--- config.mk ---
export PLATFORM = asap7
export DESIGN_NAME = l2_cache_control
export DESIGN_NICKNAME = d
export VERILOG_FILES = /design/src/rtl/l2_cache_control.sv
export SDC_FILE = /design/constraint.sdc
export NUM_CORES = 1
export LEC_CHECK = 0
export BUFFER_PORTS_ARGS = -buffer_cell BUFx2_ASAP7_75t_R
export CAP_MARGIN = 0
export CORE_MARGIN = 2
export CORE_UTILIZATION = 50
export CORNER = TC
export CTS_BUF_LIST = BUFx8_ASAP7_75t_R
export CTS_CLUSTER_DIAMETER = 10
export DETAILED_ROUTE_END_ITERATION = 12
export GPL_ROUTABILITY_DRIVEN = 1
export PLACE_DENSITY = 0.89
export SLEW_MARGIN = 10
export SYNTH_ARGS = -nofsm -noshare
export SYNTH_HDL_FRONTEND = slang
export SYNTH_SLANG_ARGS = --single-unit
export TNS_END_PERCENT = 1
--- constraint.sdc ---
# times in ps, capacitances in fF
create_clock -name clk -period 610 [get_ports clk]
set_input_delay 122 -clock clk [delete_from_list [all_inputs] [get_ports clk]]
set_output_delay 122 -clock clk [all_outputs]
set_load 10 [all_outputs]
--- src/rtl/l2_cache_control.sv ---
// l2_cache_control: sequencing FSM for the 4-way write-back L2 cache.
// Handles tag lookup, hit service, pseudo-LRU victim choice, dirty-victim
// capture into the evict buffer, line fill and deferred write-back.
// Handshake: mem_read/mem_write are held by L1 until the one-cycle mem_resp
// pulse; pmem_read/pmem_write are held by this block until the one-cycle
// pmem_resp pulse, and pmem_resp in any other state is ignored.
module l2_cache_control #(
   parameter int CNT_W = 16
) (
   input  logic             clk,
   input  logic             rst_n,
   input  logic             mem_read,
   input  logic             mem_write,
   output logic             mem_resp,
   output logic             pmem_read,
   output logic             pmem_write,
   input  logic             pmem_resp,
   input  logic             hit,
   input  logic [3:0]       tag_valid,
   input  logic [3:0]       dirty,
   input  logic [2:0]       lru,
   input  logic             evictreq,
   output logic             ld_hit,
   output logic             ld_lru,
   output logic             ld_evict,
   output logic             ld_evictreq,
   output logic [3:0]       ld_way,
   output logic [3:0]       ld_valid,
   output logic [3:0]       ld_tag,
   output logic [3:0]       ld_dirty,
   output logic [3:0]       dirty_in,
   output logic [3:0]       way_sel,
   output logic [1:0]       datamux_sel,
   output logic [1:0]       evictaddrmux_sel,
   output logic [2:0]       readaddrmux_sel,
   output logic             addrmux_sel,
   output logic             wdatamux_sel,
   output logic [CNT_W-1:0] hit_count,
   output logic [CNT_W-1:0] miss_count,
   output logic [2:0]       state_dbg
);

   localparam logic [2:0] S_INIT  = 3'd0;
   localparam logic [2:0] S_IDLE  = 3'd1;
   localparam logic [2:0] S_CHECK = 3'd2;
   localparam logic [2:0] S_EVICT = 3'd3;
   localparam logic [2:0] S_ALLOC = 3'd4;
   localparam logic [2:0] S_WB    = 3'd5;

   logic [2:0] state;
   logic [2:0] state_nxt;
   logic [1:0] victim;
   logic [1:0] victim_q;
   logic [1:0] hit_way;
   logic [3:0] hit_oh;
   logic [3:0] victim_oh;
   // refill: the current request already missed once (counted as a miss),
   // so its later re-lookup hit must not be counted as a hit
   logic       refill;

   assign state_dbg = state;
   assign hit_oh    = 4'b0001 << hit_way;
   assign victim_oh = 4'b0001 << victim_q;

   // pseudo-LRU victim from the live LRU bits of the current index
   always_comb begin
      victim = 2'd0;
      if (lru[2]) victim = lru[0] ? 2'd3 : 2'd2;
      else        victim = lru[1] ? 2'd1 : 2'd0;
   end

   // encode the registered per-way hit vector into a way index
   always_comb begin
      hit_way = 2'd0;
      if      (tag_valid[3]) hit_way = 2'd3;
      else if (tag_valid[2]) hit_way = 2'd2;
      else if (tag_valid[1]) hit_way = 2'd1;
      else                   hit_way = 2'd0;
   end

   // next state plus all datapath strobes; everything is 0 while reset is held
   always_comb begin
      state_nxt        = state;
      mem_resp         = 1'b0;
      pmem_read        = 1'b0;
      pmem_write       = 1'b0;
      ld_hit           = 1'b0;
      ld_lru           = 1'b0;
      ld_evict         = 1'b0;
      ld_evictreq      = 1'b0;
      ld_way           = 4'b0000;
      ld_valid         = 4'b0000;
      ld_tag           = 4'b0000;
      ld_dirty         = 4'b0000;
      dirty_in         = 4'b0000;
      way_sel          = 4'b0000;
      datamux_sel      = 2'd0;
      evictaddrmux_sel = 2'd0;
      readaddrmux_sel  = 3'd0;
      addrmux_sel      = 1'b0;
      wdatamux_sel     = 1'b0;
      if (rst_n) begin
         case (state)
            S_INIT: begin
               // ld_evictreq with ld_evict=0 clears a stale pending write-back
               ld_evictreq = 1'b1;
               state_nxt   = S_IDLE;
            end
            S_IDLE: begin
               if (mem_read || mem_write) begin
                  ld_hit    = 1'b1;
                  state_nxt = S_CHECK;
               end
            end
            S_CHECK: begin
               if (hit) begin
                  datamux_sel = hit_way;
                  mem_resp    = 1'b1;
                  ld_lru      = 1'b1;
                  if (mem_write) begin
                     ld_way   = hit_oh;
                     ld_dirty = hit_oh;
                     dirty_in = hit_oh;
                  end
                  state_nxt = evictreq ? S_WB : S_IDLE;
               end else if (evictreq) begin
                  state_nxt = S_WB;
               end else if (dirty[victim]) begin
                  state_nxt = S_EVICT;
               end else begin
                  state_nxt = S_ALLOC;
               end
            end
            S_EVICT: begin
               datamux_sel      = victim_q;
               evictaddrmux_sel = victim_q;
               ld_evict         = 1'b1;
               ld_evictreq      = 1'b1;
               state_nxt        = S_ALLOC;
            end
            S_ALLOC: begin
               pmem_read = 1'b1;
               if (pmem_resp) begin
                  ld_way    = victim_oh;
                  way_sel   = victim_oh;
                  ld_valid  = victim_oh;
                  ld_tag    = victim_oh;
                  ld_dirty  = victim_oh;
                  state_nxt = S_IDLE;
               end
            end
            S_WB: begin
               pmem_write   = 1'b1;
               addrmux_sel  = 1'b1;
               wdatamux_sel = 1'b1;
               if (pmem_resp) begin
                  ld_evictreq = 1'b1;
                  state_nxt   = S_IDLE;
               end
            end
            default: state_nxt = S_INIT;
         endcase
      end
   end

   // state, latched victim, refill flag and saturating performance counters
   always_ff @(posedge clk or negedge rst_n) begin
      if (!rst_n) begin
         state      <= S_INIT;
         victim_q   <= 2'd0;
         refill     <= 1'b0;
         hit_count  <= '0;
         miss_count <= '0;
      end else begin
         state <= state_nxt;
         if (state == S_CHECK) begin
            if (hit) begin
               if (!refill && hit_count != {CNT_W{1'b1}})
                  hit_count <= hit_count + 1'b1;
               refill <= 1'b0;
            end else begin
               if (!refill && miss_count != {CNT_W{1'b1}})
                  miss_count <= miss_count + 1'b1;
               refill   <= 1'b1;
               victim_q <= victim;
            end
         end
         if (state == S_ALLOC && pmem_resp)
            refill <= 1'b1;
      end
   end

endmodule

==> results of run 1 <==
[cell usage in the layout, fill, tap and decap left out, types with 3 or more instances in the layout]
cell,Yosys,layout
NAND2x1,9,9
AND4x2,3,3
OAI21x1,11,11
OR4x1,14,14
AND2x2,13,13
DFFASRHQNx1,38,38
BUFx8,0,6
NOR2x1,8,8
AND5x1,5,5
AND3x1,7,7
AO21x1,8,8
OR3x1,15,15
TIEHIx1,1,38
OR5x1,7,7
XNOR2x2,11,11
INVx4,2,3
INVx1,46,46
BUFx2,22,88
TIELOx1,1,3
OA21x2,6,6
OR2x2,8,8
XNOR2x1,9,9
[flip-flops by register name (all words and copies together), names as in the netlist]
signal and flops:
miss_count 16, state_dbg 3, hit_count 16, refill 1, victim_q 2
[kinds of logic after synthesis]
logic type / Yosys count / share of synthesized area
AND/OR/NAND/NOR: 93 / 0.256
buffers and inverters: 77 / 0.131
flip-flops: 38 / 0.411
AO/OA/AOI/OAI: 33 / 0.105
XOR/XNOR: 20 / 0.0952
other: 2 / 0.00249
[through the flow]
step | power (mW) | hold WS, ps | area (sq um)
5_1_grt | 0.364 | 61.2 | 43.9
2_1_floorplan | 0.270 | 57.0 | 36.8
6_report | 0.353 | 59.9 | 43.9
3_5_place_dp | 0.295 | 58.7 | 42.7
4_1_cts | 0.355 | 59.5 | 43.9
3_3_place_gp | 0.292 | 59.4 | 42.7
[layer usage]
| layer | GRT usage | vias to the layer above | wire length, um |
|---|---|---|---|
| M6 | 0 | 0 | 0 |
| M3 | 0.113 | 188 | 342 |
| M4 | 0.0327 | 44 | 99 |
| M5 | 0.0198 | 0 | 46 |
| M2 | 0.128 | 1358 | 266 |
| M7 | 0 | - | 0 |
| M1 | - | 1001 | - |
[synthesized netlist by cell type, types with 2 or more instances]
| cell | n | area share |
|---|---|---|
| OAI21x1 | 11 | 0.037 |
| XNOR2x1 | 9 | 0.045 |
| AO21x1 | 8 | 0.020 |
| INVx1 | 46 | 0.057 |
| OAI22x1 | 2 | 0.0083 |
| OA211x2 | 2 | 0.0067 |
| OR2x2 | 8 | 0.020 |
| OR4x1 | 14 | 0.041 |
| AND3x1 | 7 | 0.017 |
| BUFx6f | 4 | 0.017 |
| NOR2x1 | 8 | 0.020 |
| AND2x2 | 13 | 0.032 |
| BUFx3 | 2 | 0.0050 |
| NAND2x1 | 9 | 0.022 |
| BUFx2 | 22 | 0.046 |
| AND5x1 | 5 | 0.017 |
| OA21x2 | 6 | 0.017 |
| AOI21x1 | 2 | 0.0067 |
| AND4x2 | 3 | 0.010 |
| OR3x1 | 15 | 0.037 |
| OR5x1 | 7 | 0.023 |
| DFFASRHQNx1 | 38 | 0.41 |
| NOR3x1 | 2 | 0.0091 |
| XNOR2x2 | 11 | 0.050 |
| INVx4 | 2 | 0.0050 |
[final timing paths]
kind,end,slack (ps),depth (start not counted)
min,refill,60,1
min reg2reg,refill,60,1
min in group asynchronous,miss_count[2],89,1
max in group asynchronous,hit_count[13],432,2
max,ld_dirty[1],124,5
max reg2reg,miss_count[4],266,5
[power breakdown]
part	internal (mW)	leakage, nW	switching, mW
Clock	0.0346	1.59	0.0257
Sequential	0.0850	6.65	0.0261
Combinational	0.0548	25.0	0.127
Total	0.174	33.2	0.178
[worst reg2reg max path, stage by stage, from the launching register on]
cell	delay (ps)
DFFASRHQNx1	106
INVx2	40
OR5x1	55
AO21x1	52
OR3x1	44
XNOR2x2	31
[final cells by class]
cell class	count	area (sq um)
tap	60	1.75
inverter	49	2.25
clock buffer	6	1.05
sequential	38	14.4
fill	386	23.5
tie	41	1.79
timing repair buffer	89	6.50
clock inverter	2	0.146
multi-input combinational	146	16.0
==> out/qor.csv, run 1 <==
stage;metric;value;unit
run_status;status;finished, final reports clean;
synth;Mapped Area;35.1;sq um
floorplan;Die Height;12.4;um
setup_path;WP data required;488;ps
power_and_ir_drop;leak pwr;33.2;nW
final_layout;nets;388;
clock_network;postcts setup bufs;0;
final_layout;# diodes;0;
synth;Async SR Flop Fraction;1.00;
place;routability congestion estimate from global placement;0.575;
sta;setup slack after layout;124;ps
detailed_routing;Post-DRT Antenna Nets;0;
synth;syn_area_per_cell;0.133;sq um
place;pre-CTS setup slack;136;ps
setup_path;CP peak stage delay;106;ps
clock_network;hold buffer count at CTS;0;
grt;Overflow after GRT;0;
detailed_routing;initial drt markers;93;
sta;final clock skew;2.39;ps
place;post-detail-place hpwl;624;um
place;port bufs;88;
setup_path;CP startpoint;state_dbg[0];
sta;Max-slew headroom;0.633;
floorplan;I/O pin count;93;
power_and_ir_drop;worst IR drop on VDD;2090;uV
setup_path;crit-path max FO;14;
floorplan;Die X;12.4;um
setup_path;Crit Path Category;flop to output port;
synth;Yosys reg bits;38;
final_layout;fin cells;431;
detailed_routing;DRC;0;
synth;Distinct cells, synth;32;
detailed_routing;Via-to-Cell Ratio;6.01;
final_layout;share of post-route cells with drive strength above 1;0.391;
synth;leading register cell type out of synthesis;DFFASRHQNx1;
sta;Setup violations, final;0;
sta;final hold vios;0;
sta;fmax;2.06;GHz
synth;Synth Instances;263;
sta;TNS Setup;0;ps
hold_path;Hold WC Path Type;flop to flop;
sta;RSZ-0062 raised after global routing;false;
floorplan;# rows;30;
detailed_routing;DR WL/cell;1.75;um
final_layout;Layout area overhead;25.1;%
grt;largest net degree at the start of global routing;30;
sta;clock period minus worst slack;486;ps
detailed_routing;drt total wl;754;um
hold_path;hold_sp;refill;
grt;vias in the first global route;2374;
floorplan;initial core utilization;0.521;
sta;Slew @ Worst Pin;118;ps
flow_run;Max-Cap Viols;0;
final_layout;Layout Utilization;0.651;
setup_path;crit start category;flop;
clock_network;number of buffers created by CTS;5;
place;placed insts;423;
clock_network;clock latency on the worst-skew pair;47;ps
setup_path;r2r startpoint;state_dbg[0];
setup_path;data arrival time of the critical path;364;ps
clock_network;Sink Count;38;
power_and_ir_drop;Power per Cell Area;8040;nW/um^2
setup_path;CP delay by family, top;simple AND/OR/NAND/NOR gates;
setup_path;Crit. End Element;output port;
synth;Syn. warnings;1;
grt;first-pass GRT wire length;1200;um
setup_path;worst path cell trace;AND3x2, AND3x1, AND4x2, OR2x2, BUFx2;
clock_network;worst-case clock buffer depth;2;
setup_path;Worst Path Buf+Inv;1;
grt;Global Route Usage Sum;0.0598;
clock_network;CTS tree;built;
clock_network;Post-CTS Resized;0;
floorplan;CORE AREA;67.4;sq um
floorplan;die area;153;sq um
setup_path;Slowest cell on crit path;DFFASRHQNx1;
synth;Seq/Total Area, Yosys;0.411;
sta;ratio of final minimum period to clock period;0.797;
clock_network;CTS root buf;BUFx8;
clock_network;H-tree levels;2;
detailed_routing;router iterations before antenna repair;4;
detailed_routing;routed vias;2591;
sta;final slew viol count;0;
clock_network;Worst-path clk slew;16;ps
No activity file was read; power rests on OpenSTA's default activity.
==> run 2: changes to the inputs <==
--- a/config.mk
+++ b/config.mk
@@ -5,6 +5,7 @@
 export SDC_FILE = /design/constraint.sdc
 export NUM_CORES = 1
 export LEC_CHECK = 0
+export ABC_AREA = 1
 export BUFFER_PORTS_ARGS = -buffer_cell BUFx2_ASAP7_75t_R
 export CAP_MARGIN = 0
 export CORE_MARGIN = 2
@@ -14,7 +15,7 @@
 export CTS_CLUSTER_DIAMETER = 10
 export DETAILED_ROUTE_END_ITERATION = 12
 export GPL_ROUTABILITY_DRIVEN = 1
-export PLACE_DENSITY = 0.89
+export PLACE_DENSITY = 0.86
 export SLEW_MARGIN = 10
 export SYNTH_ARGS = -nofsm -noshare
 export SYNTH_HDL_FRONTEND = slang
==> constraint.sdc (replaced) <==
# times in ps, capacitances in fF
create_clock -name clk -period 480 [get_ports clk]
set_input_delay 96 -clock clk [delete_from_list [all_inputs] [get_ports clk]]
set_output_delay 96 -clock clk [all_outputs]
set_load 10 [all_outputs]
==> run 2 against run 1 <==
  * Synthesized cell count rose by 33%
  * Total power rose by 22%
  * Clock-buffer cell count did not move
  * Clock power rose by 25%
  * Worst hold slack improved by 6.4 ps
  * Area after synthesis rose by 21%
  * Core utilization fell by 1.4 points
  * Sequential share of layout area fell by 5.0 points
  * Cell count rose by 23%
  * Critical path type unchanged
==> out/qor.csv, run 2 <==
stage;metric;value;unit;change
run_status;status;finished, final reports clean;;
final_layout;# diodes;0;;unchanged
clock_network;Sink Count;38;;unchanged
setup_path;crit start category;flop;;
grt;Global Route Usage Sum;0.0624;;+0.00270
synth;Yosys reg bits;38;;unchanged
detailed_routing;DRC;0;;unchanged
clock_network;hold buffer count at CTS;0;;unchanged
synth;Mapped Area;42.4;sq um;+21%
setup_path;r2r startpoint;hit_count[0];;
clock_network;CTS tree;built;;
detailed_routing;Post-DRT Antenna Nets;0;;unchanged
synth;top cell types by occurrence after synthesis;INVx1, NAND2x1, NOR2x1;;
sta;WHS;66.3;ps;+6.36 ps
clock_network;CTS root buf;BUFx8;;
power_and_ir_drop;worst IR drop on VDD;3240;uV;+55%
detailed_routing;Via-to-Cell Ratio;5.96;;-0.85%
synth;area fraction of the dominant cell type after synthesis;0.340;;-0.0705
synth;Synth Instances;351;;+33%
sta;final slew viol count;0;;unchanged
final_layout;commonest non-fill, non-tap cell in the layout;BUFx2;;
place;port bufs;88;;unchanged
place;post-detail-place hpwl;745;um;+19%
power_and_ir_drop;total power;0.432;mW;+22%
hold_path;hold_sp;hit_count[8];;
grt;vias in the first global route;3025;;+27%
sta;ratio of final minimum period to clock period;0.904;;
sta;setup slack after layout;46.0;ps;-78.0 ps
final_layout;storage element area;14.4;sq um;unchanged
floorplan;initial core utilization;0.521;;about the same
sta;Max-slew headroom;0.595;;-0.0373
grt;largest net degree at the start of global routing;51;;+70%
sta;RSZ-0062 raised after global routing;false;;
sta;final hold vios;0;;unchanged
setup_path;CP startpoint;state_dbg[2];;
final_layout;Multi-input gate area;23.3;sq um;+46%
clock_network;Post-CTS Resized;0;;unchanged
final_layout;FILL cells;452;;+17%
detailed_routing;initial drt markers;52;;-44%
clock_network;clock latency on the worst-skew pair;48;ps;about the same
final_layout;nets;479;;+23%
grt;Overflow after GRT;0;;unchanged
detailed_routing;DR WL/cell;1.70;um;-2.7%
sta;Slew @ Worst Pin;129;ps;+11.9 ps
final_layout;Layout area overhead;22.3;%;
hold_path;Hold WC Path Type;flop to flop;;
synth;Yosys top cell by area;DFFASRHQNx1;;
grt;first-pass GRT wire length;1470;um;+23%
flow_run;Max-Cap Viols;0;;unchanged
floorplan;die area;174;sq um;+14%
sta;clock period minus worst slack;434;ps;
clock_network;postcts setup bufs;0;;unchanged
synth;Async SR Flop Fraction;1.00;;unchanged
sta;Setup violations, final;0;;unchanged
setup_path;Crit. End Element;output port;;
setup_path;WP data required;384;ps;-104 ps
synth;Distinct cells, synth;27;;-16%
clock_network;number of buffers created by CTS;5;;unchanged
setup_path;data arrival time of the critical path;338;ps;-26 ps
synth;Area contributors post-synth;DFFASRHQNx1, NAND2x1, NOR2x1, INVx1, XOR2x2;;
synth;Syn. warnings;1;;unchanged
place;routability congestion estimate from global placement;0.521;;-9.3%
clock_network;worst-case clock buffer depth;2;;unchanged
setup_path;crit-path max FO;7;;-7
clock_network;H-tree levels;2;;unchanged
floorplan;I/O pin count;93;;unchanged
floorplan;CORE AREA;81.3;sq um;+21%
final_layout;most frequent cells in the layout;BUFx2, INVx1, NAND2x1, NOR2x1;;
setup_path;R2R setup slack;149;ps;-117 ps
place;pre-CTS setup slack;98.1;ps;-38.0 ps
floorplan;Die Height;13.2;um;+6.7%
sta;final clock skew;3.03;ps;+0.641 ps
final_layout;share of post-route cells with drive strength above 1;0.318;;-0.0727
power_and_ir_drop;Power per Cell Area;8330;nW/um^2;+3.6%
synth;Seq/Total Area, Yosys;0.340;;-0.0705
floorplan;# rows;33;;+10%
synth;syn_area_per_cell;0.121;sq um;-9.5%
detailed_routing;drt total wl;899;um;+19%
synth;leading register cell type out of synthesis;DFFASRHQNx1;;
power_and_ir_drop;leak pwr;41.5;nW;+25%
floorplan;Die X;13.2;um;+6.7%
sta;fmax;2.30;GHz;
setup_path;Crit Path Category;flop to output port;;
detailed_routing;routed vias;3147;;+21%
detailed_routing;router iterations before antenna repair;2;;-2
clock_network;Worst-path clk slew;15;ps;about the same
run 2: changes by cell type in the layout (fill, tap and decap cells not counted), sizes merged, moves of 7 or more:
cell | previous run | this run
OR5 | 7 | 0
OR2 | 8 | 0
NAND2 | 9 | 57
OR3 | 15 | 3
AOI21 | 2 | 17
AND3 | 8 | 23
OR4 | 15 | 0
XNOR2 | 20 | 0
INV | 51 | 60
NOR2 | 8 | 47
XOR2 | 0 | 15
run 2: power by group:
group,switching (mW),internal [mW]
clock network,0.0322,0.0433
logic,0.166,0.0681
registers,0.0262,0.0956
run 2: metrics by stage:
step	util	instances	area (sq um)	setup TNS [ps]
2_1_floorplan	-	390	44.1	-35.5
3_3_place_gp	0.623	520	50.7	0
3_5_place_dp	0.623	520	50.7	0
4_1_cts	0.637	528	51.8	0
5_1_grt	0.637	528	51.8	0
6_report	0.637	528	51.8	0
run 2: layout make-up:
class	count	area share
multi-input cells	227	0.450
flip-flops and latches	38	0.278
repair buffers	90	0.128
inverters	58	0.0498
well taps	66	0.0371
tie cells	41	0.0346
clock buffers	6	0.0203
clock inverters	2	0.00197
run 2: routing by layer:
metal	vias up	track usage	routed length, um
M1	1247	-	-
M2	1694	0.139	358
M3	169	0.125	423
M4	37	0.0231	87
M5	0	0.0158	30
M6	0	0	0
M7	-	0	0
run 2: kinds of logic (layout without fill, tap and decap cells):
logic type / Yosys count / in the layout / share of synthesized area
xor+xnor: 15 / 15 / 0.0568
buf+inv: 84 / 156 / 0.108
flops: 38 / 38 / 0.340
other cells: 2 / 41 / 0.00207
compound gates: 55 / 55 / 0.140
simple gates: 157 / 157 / 0.353
run 2: worst paths after layout:
path / endpoint / cells past startpoint
max: ld_dirty[2] / 7
min: hit_count[8] / 1
max reg2reg: hit_count[0] / 6
min reg2reg: hit_count[8] / 1
max in group asynchronous: hit_count[9] / 2
min in group asynchronous: hit_count[3] / 2
run 2: critical path, cell delays in order (launching register included):
cell	delay, ps
DFFASRHQNx1	78
NAND2x1	24
NOR2x1	32
AND3x1	51
AND2x2	34
INVx1	15
OAI21x1	17
BUFx2	40
==> run 3: changes to the inputs <==
--- a/config.mk
+++ b/config.mk
@@ -11,7 +11,6 @@
 export CORE_MARGIN = 2
 export CORE_UTILIZATION = 50
 export CORNER = TC
-export CTS_BUF_LIST = BUFx8_ASAP7_75t_R
 export CTS_CLUSTER_DIAMETER = 10
 export DETAILED_ROUTE_END_ITERATION = 12
 export GPL_ROUTABILITY_DRIVEN = 1
==> constraint.sdc (replaced) <==
# times in ps, capacitances in fF
create_clock -name clk -period 480 [get_ports clk]
set_input_delay 24 -clock clk [delete_from_list [all_inputs] [get_ports clk]]
set_output_delay 24 -clock clk [all_outputs]
set_load 10 [all_outputs]
==> run 3 against run 2 <==
  * Sequential power barely moved
  * Critical path depth did not move
  * Total power fell by 4.3%
  * Non-clock buffer count rose by 2
  * Clock power fell by 22%
  * Critical path type unchanged
  * Largest power group unchanged
==> out/qor.csv, run 3 (synthesized netlist as in run 2, its figures left out) <==
stage;metric;value;unit;change
run_status;status;finished, final reports clean;;
detailed_routing;drt total wl;890;um;-1.0%
floorplan;initial core utilization;0.521;;unchanged
detailed_routing;Post-DRT Antenna Nets;0;;unchanged
sta;final slew viol count;0;;unchanged
sta;clock period minus worst slack;374;ps;-60.0 ps
floorplan;Die Height;13.2;um;unchanged
detailed_routing;initial drt markers;34;;-35%
grt;Global Route Usage Sum;0.0619;;-0.000590
detailed_routing;Via-to-Cell Ratio;5.85;;-1.9%
detailed_routing;DRC;0;;unchanged
place;pre-CTS setup slack;118;ps;+20.3 ps
grt;first-pass GRT wire length;1450;um;-1.2%
setup_path;r2r startpoint;miss_count[9];;
setup_path;data arrival time of the critical path;350;ps;+12 ps
sta;RSZ-0062 raised after global routing;false;;
clock_network;Post-CTS Resized;0;;unchanged
sta;final clock skew;5.94;ps;+2.91 ps
floorplan;CORE AREA;81.3;sq um;unchanged
clock_network;H-tree levels;2;;unchanged
place;port bufs;88;;unchanged
clock_network;CTS tree;built;;
setup_path;CP delay by family, top;simple AND/OR/NAND/NOR gates;;
floorplan;# rows;33;;unchanged
detailed_routing;post-route M2 wirelength;370;um;+3.4%
detailed_routing;DR WL M4;84;um;-3.4%
hold_path;Hold WC Path Type;primary input to flop;;
flow_run;Max-Cap Viols;0;;unchanged
place;routability congestion estimate from global placement;0.524;;+0.52%
sta;setup slack after layout;106;ps;+60.0 ps
setup_path;Crit. End Element;output port;;
clock_network;worst-case clock buffer depth;2;;unchanged
final_layout;commonest non-fill, non-tap cell in the layout;BUFx2;;
clock_network;Worst-path clk slew;33;ps;+18 ps
final_layout;nets;481;;+0.42%
final_layout;most frequent cells in the layout;BUFx2, INVx1, NAND2x1, NOR2x1;;
place;dpl cell area;50.5;sq um;-0.32%
sta;Max-slew headroom;0.578;;-0.0179
detailed_routing;router iterations before antenna repair;2;;unchanged
sta;Setup violations, final;0;;unchanged
final_layout;Final Cell Area;51.5;sq um;-0.53%
sta;Slew @ Worst Pin;135;ps;+5.72 ps
sta;ratio of final minimum period to clock period;0.779;;-0.125
detailed_routing;M3 WL;401;um;-5.2%
grt;Overflow after GRT;0;;unchanged
place;post-detail-place hpwl;738;um;-0.93%
setup_path;Worst Path Buf+Inv;2;;unchanged
grt;vias in the first global route;2933;;-3.0%
sta;TNS Setup;0;ps;unchanged
setup_path;CP peak stage delay;84;ps;+6 ps
final_layout;Layout area overhead;21.7;%;
setup_path;Crit Path Category;flop to output port;;
clock_network;Sink Count;38;;unchanged
setup_path;RR Endpoint;miss_count[1];;
power_and_ir_drop;total power;0.413;mW;-4.3%
final_layout;# diodes;0;;unchanged
sta;WHS;7.07;ps;-59.2 ps
setup_path;crit-path max FO;7;;unchanged
setup_path;R2R setup slack;111;ps;-38 ps
setup_path;R2R cell count;7;;+1
sta;fmax;2.67;GHz;+16%
setup_path;Slowest cell on crit path;DFFASRHQNx1;;
grt;largest net degree at the start of global routing;29;;-43%
final_layout;share of post-route cells with drive strength above 1;0.321;;+0.00294
clock_network;clock latency on the worst-skew pair;54;ps;+5 ps
sta;final hold vios;0;;unchanged
hold_path;hold_sp;lru[2];;
setup_path;WP data required;456;ps;+72 ps
setup_path;worst path cell trace;NAND2x1, NOR2x1, AND3x1, AND2x2, INVx1, OAI21x1, BUFx2;;
clock_network;CTS root buf;BUFx2;;
detailed_routing;DR WL/cell;1.68;um;-1.4%
setup_path;crit start category;flop;;
floorplan;Die X;13.2;um;unchanged
power_and_ir_drop;worst IR drop on VDD;3150;uV;-2.8%
power_and_ir_drop;leak pwr;40.8;nW;-1.7%
hold_path;Hold Path Sink;victim_q[1];;
clock_network;number of buffers created by CTS;5;;unchanged
hold_path;Worst Hold Depth;3;;+2
floorplan;I/O pin count;93;;unchanged
power_and_ir_drop;Power per Cell Area;8010;nW/um^2;-3.8%
detailed_routing;routed vias;3100;;-1.5%
floorplan;die area;174;sq um;unchanged
## run 3: worst max-delay path by stage
stage | start | to | slack [ps] | cells past startpoint
after floorplan | state_dbg[2] | ld_way[3] | 54 | 7
after global placement | miss_count[11] | miss_count[3] | 120 | 7
after detailed placement | miss_count[11] | miss_count[3] | 118 | 7
after CTS | state_dbg[2] | ld_way[2] | 103 | 7
after global routing | state_dbg[2] | ld_way[2] | 87 | 7
final | state_dbg[2] | ld_dirty[2] | 106 | 7
## run 3: tightest hold or removal path, delay by kind of cell
kind	cells	cell delay (ps)
compound gates	1	18
simple gates	1	17
buf+inv	1	19
## run 3: cell type report
class	count	area [sq um]
clock buffer	8	0.816
fill	472	29.8
inverter	58	2.58
multi-input combinational	227	23.3
sequential	38	14.4
tap	66	1.92
tie	41	1.79
timing repair buffer	92	6.72
## run 3: timing repair
item | in CTS | in global routing
hold buffers | 3 | 0
setup buffers | 0 | 0
endpoints found under the hold margin | 12 | 0
## run 3: where the power goes
group / switching, mW / internal, mW
combinational: 0.166 / 0.0678
sequential: 0.0260 / 0.0947
clock: 0.0303 / 0.0283
## run 3: per-layer routing
| metal | share of wire | global-route usage |
|---|---|---|
| M2 | 0.42 | 0.144 |
| M3 | 0.45 | 0.116 |
| M4 | 0.094 | 0.0235 |
| M5 | 0.037 | 0.0186 |
| M6 | 0 | 0 |
| M7 | 0 | 0 |
## run 3: per-stage QoR
step	instances	utilization
after detailed placement	519	0.621
after global placement	519	0.621
after CTS	530	0.634
after global routing	530	0.634
after floorplan	390	-
final	530	0.634
